**src/rtl/dht11_reader.sv**
```systemverilog
`default_nettype none
// ============================================================================
//  Module      : dht11_reader
//  Description : DHT11 single-wire driver: start pulse, response, 40-bit frame,
//                checksum check, humidity/temperature bytes with strobes.
//  Revision    : 1.0  initial release
// ============================================================================
module dht11_reader #(
    parameter int CLK_FREQ_HZ   = 50_000_000,
    parameter int START_LOW_US  = 20000,
    parameter int BIT_THRESH_US = 50,
    parameter int TIMEOUT_US    = 200
) (
    input  logic       clk,
    input  logic       rst_n,
    input  logic       sample_en,
    input  logic       dht_in,
    output logic       dht_oe,
    output logic       busy,
    output logic       data_rdy,
    output logic [7:0] temperature,
    output logic [7:0] humidity,
    output logic       err
);

    localparam int C_TICK_DIV = (CLK_FREQ_HZ / 1_000_000 > 0) ? (CLK_FREQ_HZ / 1_000_000) : 1;
    localparam int C_DIV_W    = (C_TICK_DIV > 1) ? $clog2(C_TICK_DIV) : 1;

    localparam logic [C_DIV_W-1:0] C_TICK_LAST  = C_DIV_W'(C_TICK_DIV - 1);
    localparam logic [C_DIV_W-1:0] C_TICK_ONE   = C_DIV_W'(1);
    localparam logic [14:0]        C_US_MAX     = 15'h7FFF;
    localparam logic [14:0]        C_START_LAST = 15'(START_LOW_US - 1);
    localparam logic [14:0]        C_THRESH     = 15'(BIT_THRESH_US);
    localparam logic [14:0]        C_TIMEOUT    = 15'(TIMEOUT_US);
    localparam logic [5:0]         C_LAST_BIT   = 6'd39;

    typedef enum logic [3:0] {
        S_IDLE      = 4'd0,
        S_START_LOW = 4'd1,
        S_START_REL = 4'd2,
        S_RESP_LOW  = 4'd3,
        S_RESP_HIGH = 4'd4,
        S_BIT_LOW   = 4'd5,
        S_BIT_HIGH  = 4'd6,
        S_CHECK     = 4'd7
    } state_t;

    state_t             state_q, state_d;
    logic [1:0]         sync_q;
    logic               line_q;
    logic [C_DIV_W-1:0] tick_q;
    logic [14:0]        us_cnt_q, us_cnt_d;
    logic [5:0]         bit_cnt_q, bit_cnt_d;
    logic [39:0]        shift_q, shift_d;
    logic [7:0]         hum_q, hum_d;
    logic [7:0]         temp_q, temp_d;
    logic               rdy_q, rdy_d;
    logic               err_q, err_d;
    logic               oe_q, oe_d;

    logic               w_line;
    logic               w_fall;
    logic               w_rise;
    logic               w_us_tick;
    logic               w_timeout;
    logic               w_bit_val;
    logic [7:0]         w_sum;

    // Line synchronizer; idles high (external pull-up) so reset does not fake an edge.
    always_ff @(posedge clk or negedge rst_n) begin
        if (!rst_n) begin
            sync_q <= 2'b11;
            line_q <= 1'b1;
        end else begin
            sync_q <= {sync_q[0], dht_in};
            line_q <= sync_q[1];
        end
    end

    assign w_line = sync_q[1];
    assign w_fall = line_q & ~w_line;
    assign w_rise = ~line_q & w_line;

    always_ff @(posedge clk or negedge rst_n) begin
        if (!rst_n) begin
            tick_q <= '0;
        end else if (w_us_tick) begin
            tick_q <= '0;
        end else begin
            tick_q <= tick_q + C_TICK_ONE;
        end
    end

    assign w_us_tick = (tick_q == C_TICK_LAST);

    always_comb begin
        us_cnt_d = us_cnt_q;
        if (state_d != state_q) begin
            us_cnt_d = '0;
        end else if (w_us_tick && (us_cnt_q != C_US_MAX)) begin
            us_cnt_d = us_cnt_q + 15'd1;
        end
    end

    assign w_timeout = (us_cnt_q >= C_TIMEOUT);
    // us_cnt restarts one cycle after the rising edge, so it reads one tick short of the high time.
    assign w_bit_val = (us_cnt_q >= C_THRESH);
    assign w_sum     = shift_q[39:32] + shift_q[31:24] + shift_q[23:16] + shift_q[15:8];

    always_comb begin
        state_d   = state_q;
        bit_cnt_d = bit_cnt_q;
        shift_d   = shift_q;
        hum_d     = hum_q;
        temp_d    = temp_q;
        rdy_d     = 1'b0;
        err_d     = 1'b0;
        unique case (state_q)
            S_IDLE: begin
                if (sample_en) begin
                    state_d = S_START_LOW;
                end
            end
            S_START_LOW: begin
                if (w_us_tick && (us_cnt_q >= C_START_LAST)) begin
                    state_d = S_START_REL;
                end
            end
            S_START_REL: begin
                if (w_timeout) begin
                    err_d   = 1'b1;
                    state_d = S_IDLE;
                end else if (w_fall) begin
                    state_d = S_RESP_LOW;
                end
            end
            S_RESP_LOW: begin
                if (w_timeout) begin
                    err_d   = 1'b1;
                    state_d = S_IDLE;
                end else if (w_rise) begin
                    state_d = S_RESP_HIGH;
                end
            end
            S_RESP_HIGH: begin
                if (w_timeout) begin
                    err_d   = 1'b1;
                    state_d = S_IDLE;
                end else if (w_fall) begin
                    bit_cnt_d = '0;
                    state_d   = S_BIT_LOW;
                end
            end
            S_BIT_LOW: begin
                if (w_timeout) begin
                    err_d   = 1'b1;
                    state_d = S_IDLE;
                end else if (w_rise) begin
                    state_d = S_BIT_HIGH;
                end
            end
            S_BIT_HIGH: begin
                if (w_timeout) begin
                    err_d   = 1'b1;
                    state_d = S_IDLE;
                end else if (w_fall) begin
                    shift_d = {shift_q[38:0], w_bit_val};
                    if (bit_cnt_q == C_LAST_BIT) begin
                        state_d = S_CHECK;
                    end else begin
                        bit_cnt_d = bit_cnt_q + 6'd1;
                        state_d   = S_BIT_LOW;
                    end
                end
            end
            S_CHECK: begin
                if (w_sum == shift_q[7:0]) begin
                    hum_d  = shift_q[39:32];
                    temp_d = shift_q[23:16];
                    rdy_d  = 1'b1;
                end else begin
                    err_d = 1'b1;
                end
                state_d = S_IDLE;
            end
            default: begin
                state_d = S_IDLE;
            end
        endcase
    end

    // Pad enable is registered so the open-drain driver never sees state-decode glitches.
    assign oe_d = (state_d == S_START_LOW);

    always_ff @(posedge clk or negedge rst_n) begin
        if (!rst_n) begin
            state_q   <= S_IDLE;
            us_cnt_q  <= '0;
            bit_cnt_q <= '0;
            shift_q   <= '0;
            hum_q     <= '0;
            temp_q    <= '0;
            rdy_q     <= 1'b0;
            err_q     <= 1'b0;
            oe_q      <= 1'b0;
        end else begin
            state_q   <= state_d;
            us_cnt_q  <= us_cnt_d;
            bit_cnt_q <= bit_cnt_d;
            shift_q   <= shift_d;
            hum_q     <= hum_d;
            temp_q    <= temp_d;
            rdy_q     <= rdy_d;
            err_q     <= err_d;
            oe_q      <= oe_d;
        end
    end

    assign dht_oe      = oe_q;
    assign busy        = (state_q != S_IDLE);
    assign data_rdy    = rdy_q;
    assign err         = err_q;
    assign humidity    = hum_q;
    assign temperature = temp_q;

endmodule
`default_nettype wire
```
**config.mk**
```make
export PLATFORM = asap7
export DESIGN_NAME = dht11_reader
export DESIGN_NICKNAME = d
export VERILOG_FILES = /design/src/rtl/dht11_reader.sv
export SDC_FILE = /design/constraint.sdc
export NUM_CORES = 1
export LEC_CHECK = 0
export ABC_AREA = 1
export BUFFER_PORTS_ARGS = -buffer_cell BUFx2_ASAP7_75t_R
export CORE_MARGIN = 2
export CORE_UTILIZATION = 40
export CORNER = TC
export DETAILED_ROUTE_END_ITERATION = 16
export MAX_ROUTING_LAYER = M5
export PLACE_DENSITY = 0.57
export SYNTH_ARGS = -nofsm -noshare
export SYNTH_HDL_FRONTEND = slang
export SYNTH_SLANG_ARGS = --single-unit
export TNS_END_PERCENT = 5
```
**constraint.sdc**
```tcl
# times in ps, capacitances in fF
create_clock -name clk -period 707 [get_ports clk]
set_input_delay 70.7 -clock clk [delete_from_list [all_inputs] [get_ports clk]]
set_output_delay 70.7 -clock clk [all_outputs]
set_load 10 [all_outputs]
```
==> results.sh, run 1 <==
export IMPL_path_cells="INVx2 > FAx1 > INVx1 > FAx1 > FAx1 > XNOR2x2 > NOR2x1 > NAND2x1 > NOR2x2 > NAND2x2 > NOR3x2 > NAND3x2 > NAND2x2"
export IMPL_grt_usage_pct=6.89
export IMPL_async_flop_share_pct=100
export IMPL_power_density_nw_per_um2=2000
export IMPL_drc=0
export IMPL_routed_wl_mm=1.45
export IMPL_synth_cell_types=34
export IMPL_die_h_um=18.6
export IMPL_fmax_ghz=1.53
export IMPL_layout_common_cells="INVx1, DFFASRHQNx1, TIEHIx1, AO21x1, NAND2x1"
export IMPL_yosys_area_share_simple_pct=26.9
export IMPL_irDropWorstVdd_uv=1000
export IMPL_arrival_ps=713
export IMPL_wl_per_cell_um=1.77
export IMPL_via_per_inst=6.21
export IMPL_final_setup_skew_ps=4.67
export IMPL_syn_area_per_cell_sq_um=0.144
export IMPL_synth_top_flop_cell="DFFASRHQNx1"
export IMPL_rsz0062_at_grt="false"
export IMPL_setup_viol=0
export IMPL_nFillCells=1067
export IMPL_syn_inst=594
export IMPL_via_count=5068
export IMPL_cts_setup_buffers=0
export IMPL_drive_gt1_share_pct=20.0
export IMPL_io_pins=24
export IMPL_worst_slew_pin_slew_ps=230
export IMPL_hold_viol_final=0
export IMPL_critPathRequiredTime_ps=768
export IMPL_drt_iter0_drc=97
export IMPL_yosysTopAreaCell="DFFASRHQNx1"
export IMPL_cp_slowest_stage_delay_ps=141
export IMPL_drtAntennaViolNets=0
export IMPL_worstPathMaxFanout=17
export IMPL_synth_fa_ha_area_share_pct=3.65
export IMPL_final_common_cell="INVx1"
export IMPL_cp_slowest_cell="FAx1"
export IMPL_end_kind="flop"
export IMPL_start_util_pct=41.1
export IMPL_ys_warn_count=1
export IMPL_switchingPower_w=0.0000607
export IMPL_power_report_internal_total_w=0.000129
export IMPL_hp_class="in2async"
export IMPL_cts_max_level=3
export IMPL_p_clk_share_pct=49.7
export IMPL_ys_seq_elements=92
export IMPL_finalCriticalPeriod_ps=652
export IMPL_min_period_over_period_pct=92.2
export IMPL_swShare_pct=32.1
export IMPL_clock_root_buffer="BUFx4"
export IMPL_crit_top_cell="FAx1"
export IMPL_synth_top_cell_area_share_pct=40.8
export IMPL_setup_tns_ps=0
export IMPL_numPortBuffers=23
export IMPL_grt_max_degree=60
export IMPL_cap_violations=0
export IMPL_final_core_util_pct=45.4
export IMPL_rows=53
export IMPL_clockBufferDepth=2
export IMPL_syn_cell_area_sq_um=85.4
export IMPL_start_kind="flop"
export IMPL_cts_sinks=92
export IMPL_synth_xor_area_share_pct=6.84
export IMPL_status="complete, no violations"
export IMPL_syn2layout_area_growth_pct=10.5
export IMPL_first_pass_iters=3
export IMPL_cts_resized=0
export IMPL_clk_latency_ps=66
export IMPL_dpl_hpwl_mm=1.05
export IMPL_synth_comb_area_leader="simple AND/OR/NAND/NOR gates"
export IMPL_core_area_sq_um=208
export IMPL_power_leakage_nw=74.5
export IMPL_grt_pass1_wl_mm=2.41
export IMPL_overflow=0
export IMPL_clk_pin_slew_ps=28
export IMPL_grt_pass1_vias=4867
export IMPL_power_frac_seq_pct=45.7
export IMPL_dieArea_sq_um=346
export IMPL_cts_tree="built"
export IMPL_gp_congestion=0.574
export IMPL_relSlewSlack_pct=28.2
export IMPL_ys_seq_area_share_pct=40.8
export IMPL_nets=723
export IMPL_reg2reg_depth=13
export IMPL_rrSetupSlack_ps=55
export IMPL_dieWidth_um=18.6
export IMPL_num_antenna_cells=0
export IMPL_crit_type="reg2reg"
export IMPL_combPwrFrac_pct=4.6
export IMPL_synth_area_top_cells="DFFASRHQNx1, INVx1, OAI21x1"
export IMPL_synth_compound_area_share_pct=13.0
export IMPL_cts_buffers=9
export IMPL_drv_slew=0
power groups by stage:
stage                     clock network (W)   logic (W)  registers, W
after floorplan                           0  0.00000501     0.0000894
after global placement                    0  0.00000863     0.0000894
after detailed placement                  0  0.00000869     0.0000894
after CTS                         0.0000965  0.00000878     0.0000864
after global routing               0.000101  0.00000956     0.0000864
final                             0.0000940  0.00000880     0.0000864
state kept, by name, summed over array words and instances, names as in the netlist:
signal       count
dht_oe           1
data_rdy         1
shift_q         40
us_cnt_q        15
err              1
line_q           1
state_q          3
humidity         8
temperature      8
tick_q           6
sync_q           2
bit_cnt_q        6
routing by layer:
layer	vias to the layer above	share of wire [%]	routed length, um	global-route usage, %
M2	2960	40	576	11.9
M3	150	53	767	11.2
M6	0	0	0	-
M5	0	1.2	18	0.857
M4	24	5.7	82	1.77
M7	-	0	0	-
M1	1934	-	-	-
cells by family after synthesis:
logic type               Yosys count
buffers and inverters            141
AO/OA/AOI/OAI                    107
flip-flops                        92
other                              1
adder cells (fa/ha/maj)           16
XOR/XNOR                          36
AND/OR/NAND/NOR                  201
final cells by class:
class                   count  area, sq um  area share, %
tie cells                  92         4.02           4.26
well taps                 106         3.09           3.27
flip-flops and latches     92         34.9           36.9
inverters                 122         5.48           5.80
multi-input cells         360         43.0           45.6
clock buffers              13         1.55           1.64
repair buffers             28         2.17           2.30
clock inverters             3        0.219          0.232
critical path: cells and delay by family (launching register included):
| family | cells | cell delay, ps |
|---|---|---|
| xor+xnor | 1 | 38 |
| flops | 1 | 63 |
| simple gates | 7 | 189 |
| buf+inv | 2 | 42 |
| fa+ha+maj | 3 | 304 |
timing repair:
item,CTS,global route
endpoints found under the setup margin,0,0
endpoints found under the hold margin,1,0
hold buffers,1,0
final timing paths:
check	startpoint	end
max	shift_q[18]	temperature[4]
min	rst_n	humidity[3]
max reg2reg	shift_q[18]	temperature[4]
min reg2reg	sync_q[0]	sync_q[1]
max in group asynchronous	rst_n	us_cnt_q[12]
min in group clk	dht_in	sync_q[0]
through the flow:
stage / cells / hold slack [ps] / total power (W) / instance area (sq um) / worst slack, ps
finish: 816 / 10.2 / 0.000189 / 94.4 / 55.0
global route: 816 / 8.14 / 0.000197 / 94.4 / 25.1
CTS: 815 / 12.5 / 0.000192 / 94.3 / 53.6
detailed placement: 798 / 47.5 / 0.0000981 / 92.5 / 56.3
global placement: 798 / 47.0 / 0.0000981 / 92.5 / 65.7
floorplan: 685 / 44.0 / 0.0000944 / 89.4 / 105
cell usage after synthesis, drive strengths merged, types with 7 or more instances:
master,n
AND3,34
NAND2,56
XNOR2,8
BUF,19
AOI21,13
AND2,15
FA,14
OA21,12
OAI21,34
DFFASRHQN,92
NOR3,17
AND4,7
NOR2,39
NAND3,23
AO21,45
INV,122
XOR2,28
OR3,8
No activity file was read; power rests on OpenSTA's default activity.
==> run 2, diff against run 1 <==
CORE_ASPECT_RATIO = 0.9   (was default)
==> run 2 against run 1 <==
First-iteration DRC count up 19%. Combinational power about the same. Register-to-register slack worse by 3 ps. Largest cell class unchanged.
==> results.sh, run 2 (same netlist as run 1, synthesis figures left out) <==
export IMPL_finalPower_w=0.000200
export IMPL_fin_cells=808
export IMPL_gp_congestion=0.592
export IMPL_cp_slowest_cell="FAx1"
export IMPL_critPathTopFamily="adder cells"
export IMPL_wl_per_cell_um=1.85
export IMPL_largest_register_ffs=40
export IMPL_crit_type="reg2reg"
export IMPL_drc=0
export IMPL_max_flop_register="shift_q"
export IMPL_m3_length_um=758
export IMPL_drv_slew=0
export IMPL_rrSetupSlack_ps=52
export IMPL_final_common_cell="INVx1"
export IMPL_clock_root_buffer="BUFx4"
export IMPL_worst_slew_pin_slew_ps=231
export IMPL_worstPathMaxFanout=17
export IMPL_relSlewSlack_pct=27.7
export IMPL_cts_setup_buffers=0
export IMPL_rsz0062_at_grt="false"
export IMPL_drtAntennaViolNets=0
export IMPL_grt_pass1_vias=4982
export IMPL_m2_length_um=623
export IMPL_place_area_sq_um=92.2
export IMPL_drt_iter0_drc=115
export IMPL_min_period_over_period_pct=92.6
export IMPL_setup_viol=0
export IMPL_start_kind="flop"
export IMPL_routed_wl_mm=1.50
export IMPL_reg_top3="shift_q: 40 flops, us_cnt_q: 15 flops"
export IMPL_clockBufferDepth=2
export IMPL_grt_max_degree=48
export IMPL_path_cells="INVx2 > FAx1 > INVx1 > FAx1 > FAx1 > XNOR2x2 > NOR2x1 > NAND2x1 > NOR2x2 > NAND2x2 > NOR3x2 > NAND3x2 > NAND2x2"
export IMPL_power_leakage_nw=74.5
export IMPL_dpl_hpwl_mm=1.08
export IMPL_rows=50
export IMPL_irDropWorstVdd_uv=809
export IMPL_setup_tns_ps=0
export IMPL_num_antenna_cells=0
export IMPL_nFillCells=1087
export IMPL_reg2reg_depth=13
export IMPL_grt_usage_pct=7.09
export IMPL_die_h_um=17.9
export IMPL_syn2layout_area_growth_pct=10.4
export IMPL_numPortBuffers=23
export IMPL_final_setup_skew_ps=5.01
export IMPL_start_util_pct=41.3
export IMPL_cts_tree="built"
export IMPL_hp_class="in2async"
export IMPL_status="complete, no violations"
export IMPL_power_density_nw_per_um2=2120
export IMPL_critPathRequiredTime_ps=769
export IMPL_cts_sinks=92
export IMPL_drive_gt1_share_pct=19.8
export IMPL_worst_path_buf_inv=2
export IMPL_layout_common_cells="INVx1, DFFASRHQNx1, TIEHIx1, AO21x1, NAND2x1"
export IMPL_clk_pin_slew_ps=28
export IMPL_core_area_sq_um=207
export IMPL_dieArea_sq_um=347
export IMPL_end_kind="flop"
export IMPL_first_pass_iters=3
export IMPL_dr_wl_m4_um=94
export IMPL_cts_max_level=3
export IMPL_hold_viol_final=0
export IMPL_timing_rr_end="temperature[0]"
export IMPL_finalCriticalPeriod_ps=655
export IMPL_cap_violations=0
export IMPL_register_area_sq_um=34.9
export IMPL_design_area_sq_um=94.3
export IMPL_via_count=5090
export IMPL_cp_slowest_stage_delay_ps=141
export IMPL_crit_top_cell="FAx1"
export IMPL_dieWidth_um=19.4
export IMPL_fmax_ghz=1.53
export IMPL_arrival_ps=717
export IMPL_via_per_inst=6.30
export IMPL_io_pins=24
export IMPL_cts_buffers=9
export IMPL_dp_cells=791
export IMPL_clk_latency_ps=67
export IMPL_grt_pass1_wl_mm=2.49
export IMPL_crit_reg2reg_launch="shift_q[18]"
export IMPL_overflow=0
export IMPL_nets=721
export IMPL_multiInputGateArea_sq_um=43.0
## run 2: changes by cell type in the layout (fill, tap and decap cells not counted), sizes merged
cell  change
INV       -2
## run 2: worst max path at each step
stage | to | depth (start not counted) | startpoint | slack (ps)
after floorplan | humidity[0] | 15 | shift_q[18] | 105
final | temperature[0] | 13 | shift_q[18] | 52
after CTS | temperature[0] | 13 | shift_q[18] | 49
after global placement | temperature[6] | 13 | shift_q[18] | 64
after global routing | temperature[7] | 13 | shift_q[18] | 18
after detailed placement | humidity[7] | 13 | shift_q[18] | 56
## run 2: stage by stage
stage	worst slack (ps)	utilization, %	hold WS (ps)
2_1_floorplan	105	-	44.0
3_3_place_gp	63.9	44.5	48.1
3_5_place_dp	55.9	44.5	49.3
4_1_cts	49.4	45.6	14.4
5_1_grt	17.8	45.6	11.3
6_report	52.0	45.6	18.0
## run 2: per-layer routing
layer / vias to the layer above / track usage (%) / part of all wire, %
M7: - / - / 0
M6: 0 / - / 0
M5: 0 / 0.894 / 1.3
M4: 20 / 1.95 / 6.3
M3: 169 / 11.1 / 51
M2: 2968 / 12.5 / 42
M1: 1933 / - / -
## run 2: what timing repair did
item | in CTS | in global routing
hold buffers | 1 | 0
setup endpoints to repair | 0 | 0
hold endpoints to repair | 1 | 0
resized for setup | 0 | 0
## run 2: layout make-up
cell class	instances	share of cell area [%]
repair buffers	26	2.06
well taps	100	3.09
tie cells	92	4.27
inverters	122	5.81
flip-flops and latches	92	37.0
clock inverters	1	0.108
clock buffers	15	2.07
multi-input cells	360	45.6
## run 2: worst reg2reg max path: cells and delay by family (launching register included)
family / cells / stage delay, ps
buffers and inverters: 2 / 42
XOR/XNOR: 1 / 38
adder cells (fa/ha/maj): 3 / 304
AND/OR/NAND/NOR: 7 / 202
flip-flops: 1 / 65
## run 2: power by group
group | switching, W | total (W) | internal, W
Clock | 0.0000528 | 0.000105 | 0.0000523
Combinational | 0.00000802 | 0.00000877 | 0.000000695
Sequential | 0.000000121 | 0.0000864 | 0.0000863
==> run 3, diff against run 2 <==
CORE_UTILIZATION = 25   (was 40)
PLACE_DENSITY = 0.4   (was 0.57)
SETUP_SLACK_MARGIN = 40.0   (was default)
==> run 3 against run 2 <==
Critical path depth is the same. Worst hold slack got worse by 6.9 ps. Routed wire length is 9.4% higher. Die area grew 46%. Register-to-register slack better by 37 ps.
==> results.sh, run 3 (same netlist as run 1, synthesis figures left out) <==
export IMPL_drt_iter0_drc=64
export IMPL_num_antenna_cells=0
export IMPL_clock_root_buffer="BUFx4"
export IMPL_drive_gt1_share_pct=20.1
export IMPL_cts_sinks=92
export IMPL_layout_common_cells="INVx1, DFFASRHQNx1, TIEHIx1, AO21x1, NAND2x1"
export IMPL_final_setup_skew_ps=5.21
export IMPL_power_leakage_nw=74.9
export IMPL_cts_tree="built"
export IMPL_dieArea_sq_um=506
export IMPL_via_per_inst=6.06
export IMPL_relSlewSlack_pct=18.4
export IMPL_grt_pass1_vias=4962
export IMPL_arrival_ps=667
export IMPL_finalPower_w=0.000183
export IMPL_routed_wl_mm=1.64
export IMPL_place_area_sq_um=93.2
export IMPL_drtAntennaViolNets=0
export IMPL_drc=0
export IMPL_largest_register_ffs=40
export IMPL_overflow=0
export IMPL_worst_slew_pin_slew_ps=261
export IMPL_core_area_sq_um=335
export IMPL_start_kind="flop"
export IMPL_die_h_um=21.5
export IMPL_critPathRequiredTime_ps=756
export IMPL_grt_usage_pct=5.34
export IMPL_via_count=5086
export IMPL_max_flop_register="shift_q"
export IMPL_start_util_pct=25.5
export IMPL_finalCriticalPeriod_ps=618
export IMPL_io_pins=24
export IMPL_dpl_hpwl_mm=1.18
export IMPL_min_period_over_period_pct=87.4
export IMPL_setup_tns_ps=0
export IMPL_final_common_cell="INVx1"
export IMPL_hold_viol_final=0
export IMPL_reg_top3="shift_q: 40 flops, us_cnt_q: 15 flops"
export IMPL_cap_violations=0
export IMPL_rsz0062_at_grt="false"
export IMPL_setup_viol=0
export IMPL_cts_buffers=9
export IMPL_end_kind="flop"
export IMPL_clk_pin_slew_ps=27
export IMPL_clk_latency_ps=67
export IMPL_fmax_ghz=1.62
export IMPL_power_density_nw_per_um2=1930
export IMPL_hp_class="in2async"
export IMPL_wl_per_cell_um=1.95
export IMPL_numPortBuffers=23
export IMPL_irDropWorstVdd_uv=981
export IMPL_drv_slew=0
export IMPL_rows=64
export IMPL_worstPathMaxFanout=17
export IMPL_syn2layout_area_growth_pct=11.4
export IMPL_cts_resized=0
export IMPL_crit_type="reg2reg"
export IMPL_clockBufferDepth=2
export IMPL_design_area_sq_um=95.1
export IMPL_gp_congestion=0.577
export IMPL_cts_max_level=3
export IMPL_grt_max_degree=57
export IMPL_first_pass_iters=3
export IMPL_status="complete, no violations"
export IMPL_grt_pass1_wl_mm=2.64
export IMPL_nets=726
export IMPL_dieWidth_um=23.5
==> run 3: path summary, 6_finish.rpt <==
path | slack (ps) | from | end | depth (start not counted)
worst max register to register | 89 | shift_q[17] | temperature[7] | 13
worst max-delay path | 89 | shift_q[17] | temperature[7] | 13
worst min-delay path | 11 | rst_n | humidity[3] | 1
max in group asynchronous | 540 | rst_n | tick_q[0] | 2
min in group clk | 17 | dht_in | sync_q[0] | 2
worst min register to register | 50 | sync_q[0] | sync_q[1] | 1
==> run 3: power by group <==
part / total, W / leakage (nW) / switching (W) / internal [W]
Combinational: 0.00000900 / 59.6 / 0.00000815 / 0.000000793
Clock: 0.0000877 / 1.93 / 0.0000519 / 0.0000358
Sequential: 0.0000864 / 13.4 / 0.000000131 / 0.0000863
Total: 0.000183 / 74.9 / 0.0000602 / 0.000123
==> run 3: critical path: stages (launching register included) <==
cell,delay [ps]
DFFASRHQNx1,63
INVx2,24
FAx1,65
FAx1,108
NAND2x2,39
FAx1,72
XNOR2x2,42
NOR2x1,12
NAND2x1,14
NOR2x2,16
NAND2x2,13
NOR3x2,82
NAND3x1,22
NAND2x1,18
==> run 3: timing repair <==
item | CTS | global route
endpoints found under the hold margin | 1 | 0
hold buffers | 1 | 0
setup buffers | 0 | 2
setup endpoints to repair | 0 | 17
==> run 3: final cells by class <==
type	count	area (sq um)
tie	92	4.02
clock buffer	11	1.30
timing repair buffer	31	2.43
fill	1535	240
inverter	122	5.48
sequential	92	34.9
clock inverter	3	0.262
multi-input combinational	360	43.0
tap	128	3.73
==> run 3: routing by layer <==
metal | vias to the layer above | track usage (%) | wire [um]
M2 | 2975 | 9.32 | 710
M4 | 26 | 1.23 | 68
M6 | 0 | - | 0
M7 | - | - | 0
M5 | 0 | 0.875 | 28
M1 | 1945 | - | -
M3 | 140 | 8.44 | 828
==> run 3: metrics by stage <==
step                hold WS, ps  worst slack, ps  instances  utilization, %
floorplan                  44.0              105        685               -
global placement           50.0             47.1        821            27.8
detailed placement         48.6             47.9        821            27.8
CTS                        12.4             43.2        836            28.3
global route               8.36             45.3        839            28.4
finish                     11.1             88.8        839            28.4
